### config.mk
export PLATFORM = ihp-sg13g2
export DESIGN_NAME = ds1302_function
export DESIGN_NICKNAME = d
export VERILOG_FILES = /design/src/rtl/ds1302_function.sv
export SDC_FILE = /design/constraint.sdc
export NUM_CORES = 1
export LEC_CHECK = 0
export ABC_AREA = 1
export BUFFER_PORTS_ARGS = -buffer_cell sg13g2_buf_2
export CORE_UTILIZATION = 47
export DETAILED_ROUTE_END_ITERATION = 7
export GPL_ROUTABILITY_DRIVEN = 0
export GPL_TIMING_DRIVEN = 0
export HOLD_SLACK_MARGIN = 0.08
export PLACE_DENSITY = 0.73
export SYNTH_ARGS = -nofsm -noshare
export SYNTH_HDL_FRONTEND = slang
export SYNTH_SLANG_ARGS = --single-unit
### constraint.sdc
create_clock -name clk -period 1.5 [get_ports clk]
set_input_delay 0.15 -clock clk [delete_from_list [all_inputs] [get_ports clk]]
set_output_delay 0.15 -clock clk [all_outputs]
set_load 0.02 [all_outputs]
### src/rtl/ds1302_function.sv
// DS1302 3-wire serial engine: runs one single-byte register read or write per
// func_start request, with CE framing, SCLK generation and IO turnaround.
module ds1302_function #(
  parameter int HALF_CNT     = 25,
  parameter int CE_SETUP_CNT = 200,
  parameter int CE_HOLD_CNT  = 60
) (
  input  logic       clk,
  input  logic       rst_n,
  input  logic [1:0] func_start,
  input  logic [7:0] register_addr,
  input  logic [7:0] write_data,
  output logic       func_done,
  output logic [7:0] read_data,
  output logic       rtc_ce,
  output logic       rtc_sclk,
  output logic       rtc_io_out,
  output logic       rtc_io_oe,
  input  logic       rtc_io_in
);

  localparam int CNT_MAX = (CE_SETUP_CNT > HALF_CNT)
                         ? ((CE_SETUP_CNT > CE_HOLD_CNT) ? CE_SETUP_CNT : CE_HOLD_CNT)
                         : ((HALF_CNT > CE_HOLD_CNT) ? HALF_CNT : CE_HOLD_CNT);
  localparam int CNT_W   = (CNT_MAX < 2) ? 1 : $clog2(CNT_MAX);

  localparam logic [CNT_W-1:0] HALF_LAST  = CNT_W'(HALF_CNT - 1);
  localparam logic [CNT_W-1:0] SETUP_LAST = CNT_W'(CE_SETUP_CNT - 1);
  localparam logic [CNT_W-1:0] HOLD_LAST  = CNT_W'(CE_HOLD_CNT - 1);

  localparam logic [2:0] ST_IDLE    = 3'd0;
  localparam logic [2:0] ST_SETUP   = 3'd1;
  localparam logic [2:0] ST_SHIFT   = 3'd2;
  localparam logic [2:0] ST_HOLD    = 3'd3;
  localparam logic [2:0] ST_RECOVER = 3'd4;
  localparam logic [2:0] ST_DONE    = 3'd5;

  logic [2:0]       state_q, state_d;
  logic [CNT_W-1:0] cnt_q, cnt_d;
  logic [3:0]       slot_q, slot_d;
  logic             high_q, high_d;
  logic [15:0]      word_q, word_d;
  logic             is_read_q, is_read_d;
  logic [7:0]       rd_q, rd_d;
  logic             done_q, done_d;
  logic [7:0]       read_data_q, read_data_d;
  logic             ce_q, ce_d;
  logic             sclk_q, sclk_d;
  logic             io_out_q, io_out_d;
  logic             oe_q, oe_d;

  always_comb begin
    // NOTE: every variable gets a default first so no path leaves one unassigned and infers a latch.
    state_d     = state_q;
    cnt_d       = cnt_q + 1'b1;
    slot_d      = slot_q;
    high_d      = high_q;
    word_d      = word_q;
    is_read_d   = is_read_q;
    rd_d        = rd_q;
    done_d      = 1'b0;
    read_data_d = read_data_q;
    ce_d        = ce_q;
    sclk_d      = sclk_q;
    io_out_d    = io_out_q;
    oe_d        = oe_q;

    case (state_q)
      ST_IDLE: begin
        cnt_d = '0;
        if (func_start == 2'b10 || func_start == 2'b01) begin
          word_d    = {write_data, register_addr};
          is_read_d = (func_start == 2'b01);
          state_d   = ST_SETUP;
          ce_d      = 1'b1;
          sclk_d    = 1'b0;
          oe_d      = 1'b1;
          io_out_d  = register_addr[0];
        end
      end
      ST_SETUP: begin
        if (cnt_q == SETUP_LAST) begin
          state_d = ST_SHIFT;
          cnt_d   = '0;
          slot_d  = 4'd0;
          high_d  = 1'b0;
        end
      end
      ST_SHIFT: begin
        if (cnt_q == HALF_LAST) begin
          cnt_d = '0;
          if (!high_q) begin
            // Read bits are taken at the end of the low phase, just before SCLK rises.
            high_d = 1'b1;
            sclk_d = 1'b1;
            if (is_read_q && slot_q[3]) rd_d[slot_q[2:0]] = rtc_io_in;
          end else begin
            high_d = 1'b0;
            sclk_d = 1'b0;
            if (slot_q == 4'd15) begin
              state_d  = ST_HOLD;
              oe_d     = 1'b0;
              io_out_d = 1'b0;
            end else begin
              slot_d = slot_q + 4'd1;
              if (is_read_q && slot_d[3]) begin
                oe_d     = 1'b0;
                io_out_d = 1'b0;
              end else begin
                io_out_d = word_q[slot_d];
              end
            end
          end
        end
      end
      ST_HOLD: begin
        if (cnt_q == HOLD_LAST) begin
          state_d = ST_RECOVER;
          cnt_d   = '0;
          ce_d    = 1'b0;
        end
      end
      ST_RECOVER: begin
        if (cnt_q == SETUP_LAST) begin
          state_d = ST_DONE;
          done_d  = 1'b1;
          if (is_read_q) read_data_d = rd_q;
        end
      end
      ST_DONE: state_d = ST_IDLE;
      default: state_d = ST_IDLE;
    endcase
  end

  // NOTE: state registers use non-blocking assignment so every flop samples pre-edge values.
  always_ff @(posedge clk or negedge rst_n) begin
    if (!rst_n) begin
      state_q     <= ST_IDLE;
      cnt_q       <= '0;
      slot_q      <= 4'd0;
      high_q      <= 1'b0;
      word_q      <= 16'h0000;
      is_read_q   <= 1'b0;
      rd_q        <= 8'h00;
      done_q      <= 1'b0;
      read_data_q <= 8'h00;
      ce_q        <= 1'b0;
      sclk_q      <= 1'b0;
      io_out_q    <= 1'b0;
      oe_q        <= 1'b0;
    end else begin
      state_q     <= state_d;
      cnt_q       <= cnt_d;
      slot_q      <= slot_d;
      high_q      <= high_d;
      word_q      <= word_d;
      is_read_q   <= is_read_d;
      rd_q        <= rd_d;
      done_q      <= done_d;
      read_data_q <= read_data_d;
      ce_q        <= ce_d;
      sclk_q      <= sclk_d;
      io_out_q    <= io_out_d;
      oe_q        <= oe_d;
    end
  end

  assign func_done  = done_q;
  assign read_data  = read_data_q;
  assign rtc_ce     = ce_q;
  assign rtc_sclk   = sclk_q;
  assign rtc_io_out = io_out_q;
  assign rtc_io_oe  = oe_q;

endmodule
==> Yosys cells after proc, flatten, opt, wreduce, memory -nomap -nowiden <==
Index checks and enable logic that the tools add are counted.
{ "totals": {"ff_bits": 54, "inputBits": 21, "output_inout_bits": 13, "wordCells": 100} }
{ "classes": {"addsub": 2, "order_cmp": 3, "eq_ne": 19, "muxes": 44, "bitwise": 1, "reduce_logical": 18} }
{ "ops": {"columns": ["op", "n"], "rows": [
  ["$pmux W8 S4", 1],
  ["$mux W8", 3],
  ["$mux W3", 7],
  ["$mux W1", 19],
  ["$mux W4", 4],
  ["$ne A2 B2 Y1 const B", 8],
  ["$pmux W3 S5", 1],
  ["$reduce_and A3 Y1", 4],
  ["$pmux W1 S2", 5],
  ["$reduce_and A5 Y1", 2],
  ["$add A8 B1 Y8 const B", 1],
  ["$bwmux W8", 1],
  ["$eq A8 B5 Y1 const B", 1],
  ["$eq A8 B6 Y1 const B", 1],
  ["$eq A8 B8 Y1 const B", 1],
  ["$pmux W4 S2", 1],
  ["$reduce_and A4 Y1", 2],
  ["$reduce_and A7 Y1", 1],
  ["$eq A3 B2 Y1 const B", 2],
  ["$reduce_bool A2 Y1", 3],
  ["$lt A4 B5 Y1 const B", 1],
  ["$add A4 B1 Y4 const B", 1],
  ["$bmux W1 S4", 1],
  ["$eq A4 B4 Y1 const B", 1],
  ["other kinds (13)", 15]
]} }

==> Longest topological paths before layout <==
{ "depth": {"ltp_word": 8, "depth_mapped": 10} }

==> Worst setup path after synthesis <==
OpenSTA, ideal clock, no wires.
{ "synth_path": {"path_kind": "reg2reg", "from": "reg cnt_q[2]", "to": "reg read_data_q[0], in the netlist read_data[0]", "setup_time_ns": 0.122, "t_arrival_ns": 0.998, "path_slack_ns": 0.380, "path_stages_with_launch": 6, "path_buffers": 0, "period_less_slack_ns": 1.120, "path_cell_list": "dfrbpq_1 -> inv_8 -> nor2_2 -> nand3_1 -> nor3_2 -> mux2_1"} }
{ "synth_between": {"elab_chain_len": 2} }
{ "synth_lines": {"columns": ["element", "line_no", "source"], "rows": [
  ["start: declaration", "39", "logic [CNT_W-1:0] cnt_q, cnt_d;"],
  ["start signal: assignment", "153", "cnt_q <= cnt_d;"],
  ["$eq A8 B8 Y1", "124", "if (cnt_q == SETUP_LAST) begin"],
  ["$reduce_and A3 Y1 (no line)", null, null],
  ["end signal: assignment", "160", "read_data_q <= read_data_d;"],
  ["end: declaration", "46", "logic [7:0] read_data_q, read_data_d;"]
]} }
No other way between the ends.
A chain may end at the register's enable or synchronous reset.

==> Worst setup path in the final report <==
{ "layout_path": {"from": "in func_start[0]", "to": "reg word_q[13]"} }
{ "layout_between": {"elab_chain_len": 3} }
{ "layout_lines": {"columns": ["element", "line_no", "source"], "rows": [
  ["start: declaration", "10", "input logic [1:0] func_start,"],
  ["$eq A2 B2 Y1 / $eq A2 B1 Y1 (equally long branches)", "71", "if (func_start == 2'b10 || func_start == 2'b01) begin"],
  ["$logic_or A1 B1 Y1 *", "71", null],
  ["$reduce_and A2 Y1 (no line) *", null, null],
  ["end signal: assignment", "156", "word_q <= word_d;"],
  ["end: declaration", "42", "logic [15:0] word_q, word_d;"]
]} }
Every way passes the cells marked *; elsewhere a longest branch is shown, timed or not.

==> metrics.txt <==
Layout Utilization=55.0%; NetSw=1.08 mW; skew final=0.00722 ns; global-route wire length before repair=12.4 mm; RSZ-0062 raised after global routing=false; Final nets=391; via count=2065; clock sinks=54; cells after synthesis=307; P per Cell Area=773 nW/um^2; DRT Pass-1 Iters=4; # diodes=0; Core ar.=9950 um^2; Detailed Route WL=7.50 mm; internal power=3.15 mW; global route overflow=0; max-fanout violation count=0; sequential share of the synthesized area=54.5%; fillers=559; fin crit share=91.1%; Fmax=732 MHz; Critical Path RT=1.62 ns; CTS tree=done; largest family of logic cells by synthesized area=simple AND/OR/NAND/NOR gates; # Taps=0; Place WS=-0.0155 ns; sequential share of power=61.0%; CP Class=primary input to register; Mapped Nets=328; post-synthesis simple-gate area fraction=27.4%; Max Slew Vio Count=0; IO Port Bufs=33; largest net degree at the start of global routing=9; final setup vio count=0; Max Fanout on Critical Path=8; Initial Utilization=48.7%; Root Driver=buf_4; Syn Std Cell Area=4850 um^2; Avg Synthesized Cell Area=15.8 um^2; Worst Setup Slack, final=0.134 ns; yosys warns=1; clock-pin slew of the registers on the worst-case setup and hold paths=0.05 ns; Max Cap Viol=0; share of layout cells above drive strength 1=15.9%; Slew @ Worst Pin=0.257 ns; gr usage total=5.95%; slew margin rel.=89.8%; I/O pin count=34; DP Wirelength=5.95 mm; cts bufs inserted=9; status=finished, final reports clean; Avg WL per Cell=20.3 um; 1st-iter DRT viols=48; most frequent cells in the layout=78 x nand2_1, 54 x dfrbpq_1, 42 x nor2_1, 37 x buf_2, 35 x inv_1; clk buf depth=2; startpoint types=primary input; Final Hold Fails=0; CTS H-tree depth=3; Die Span Y=137 um; Leak=304 nW; initial antenna violation count=0; DIE AREA=18700 um^2; clock share of power=12.1%; CP Capture Type=register; library cells used by synthesis=26; Final ANT Viol Nets=0; mux share of post-synthesis cell area=7.48%; Switching Share=25.5%; Area Growth Syn to Fin=12.8%; vias per cell=5.58; Hold Path Class=primary input to register; vias in the first global route=2165; Max VDD drop=16.4 mV; Tmin final=1.37 ns; Comb power frac=26.9%; post-synthesis compound-gate area fraction=4.86%; DRC viols=0; clock insertion delay at the later pin of the skew report=0.24 ns; most common cell after layout, fill and taps aside=nand2_1; XOR/XNOR Fraction of Synth Area=0.299%; #FFs+latches synth=54; die width=137 um; worst path arrival time=1.48 ns; Site Rows=26
[cell type report]
type,instances,area (um^2),share of cell area [%]
timing repair buffer,52,477,8.72
clock inverter,2,10.9,0.199
inverter,36,212,3.88
buffer,4,49.0,0.895
clock buffer,9,131,2.39
multi-input combinational,213,1950,35.6
sequential,54,2650,48.3
[cell families (layout without fill, tap and decap cells)]
| family | after synthesis | after routing |
|---|---|---|
| buffers and inverters | 40 | 103 |
| AO/OA/AOI/OAI | 25 | 25 |
| multiplexers | 20 | 20 |
| flip-flops | 54 | 54 |
| XOR/XNOR | 1 | 1 |
| AND/OR/NAND/NOR | 167 | 167 |
[per-layer routing]
| layer | up-vias | GRT usage [%] | wire, um |
|---|---|---|---|
| Metal3 | 33 | 9.87 | 3430 |
| Metal1 | 1143 | - | - |
| Metal5 | - | 0 | 0 |
| Metal2 | 889 | 14.4 | 3900 |
| Metal4 | 0 | 0 | 159 |
[state kept, by name, summed over array words and instances (netlist names)]
name,flops
rd_q,8
func_done,1
slot_q,4
rtc_ce,1
state_q,3
high_q,1
read_data,8
word_q,16
rtc_io_oe,1
rtc_io_out,1
cnt_q,8
is_read_q,1
rtc_sclk,1
[final timing paths]
path                                    start            to  slack [ns]  depth (start not counted)
worst max-delay path            func_start[0]    word_q[13]        0.13                          9
worst min-delay path            write_data[7]    word_q[15]        0.09                          3
worst max register to register      slot_q[0]    state_q[0]        0.14                         10
worst min register to register       cnt_q[0]      cnt_q[0]        0.29                          1
max in group asynchronous               rst_n  read_data[7]        0.84                          3
min in group asynchronous               rst_n  read_data[3]        0.29                          2
[power by group through the flow]
| stage | Clock [mW] | Sequential [mW] | Combinational [mW] |
|---|---|---|---|
| 6_report | 0.513 | 2.58 | 1.14 |
| 5_1_grt | 0.582 | 2.62 | 1.28 |
| 4_1_cts | 0.529 | 2.59 | 1.13 |
| 3_5_place_dp | 0 | 2.61 | 1.12 |
| 3_3_place_gp | 0 | 2.60 | 1.07 |
| 2_1_floorplan | 0 | 2.58 | 0.834 |
[repair_timing]
item                                    4_1_cts  5_1_grt
gates resized for setup                       1        2
hold buffers                                  1        3
hold endpoints to repair                      1        3
pin swaps                                     0        1
setup buffers                                 0        2
endpoints found under the setup margin        5        9
[cells in the mapped netlist, drive strengths merged]
cell type	instances	area share (%)
and2	2	0.37
inv	36	4.4
xor2	1	0.30
nor2b	7	1.4
a22oi	1	0.22
nand2b	6	1.2
nand2	80	12
a21o	2	0.52
o21ai	10	1.9
nand3b	1	0.26
nor3	10	2.2
nand3	16	3.0
dfrbpq	54	55
nor2	45	6.9
a21oi	12	2.2
buf	4	1.0
mux2	20	7.5
[worst max-delay path, stage by stage]
cell and delay, ns:
dlygate4sd3_1 0.36, buf_2 0.08, xor2_1 0.12, nand2_1 0.07
buf_2 0.10, buf_2 0.15, buf_2 0.12, buf_2 0.14
mux2_1 0.19
[per-stage QoR]
stage / hold slack [ns] / power, mW / cells / instance area, um^2 / setup TNS (ns)
after detailed placement: 0.276 / 3.73 / 353 / 5240 / -0.0566
after global routing: 0.0807 / 4.48 / 370 / 5470 / 0
after global placement: 0.272 / 3.67 / 340 / 5150 / 0
after floorplan: 0.247 / 3.42 / 307 / 4850 / 0
final: 0.0945 / 4.23 / 370 / 5470 / 0
after CTS: 0.0813 / 4.25 / 365 / 5400 / 0
(Power assumes the default switching activity.)
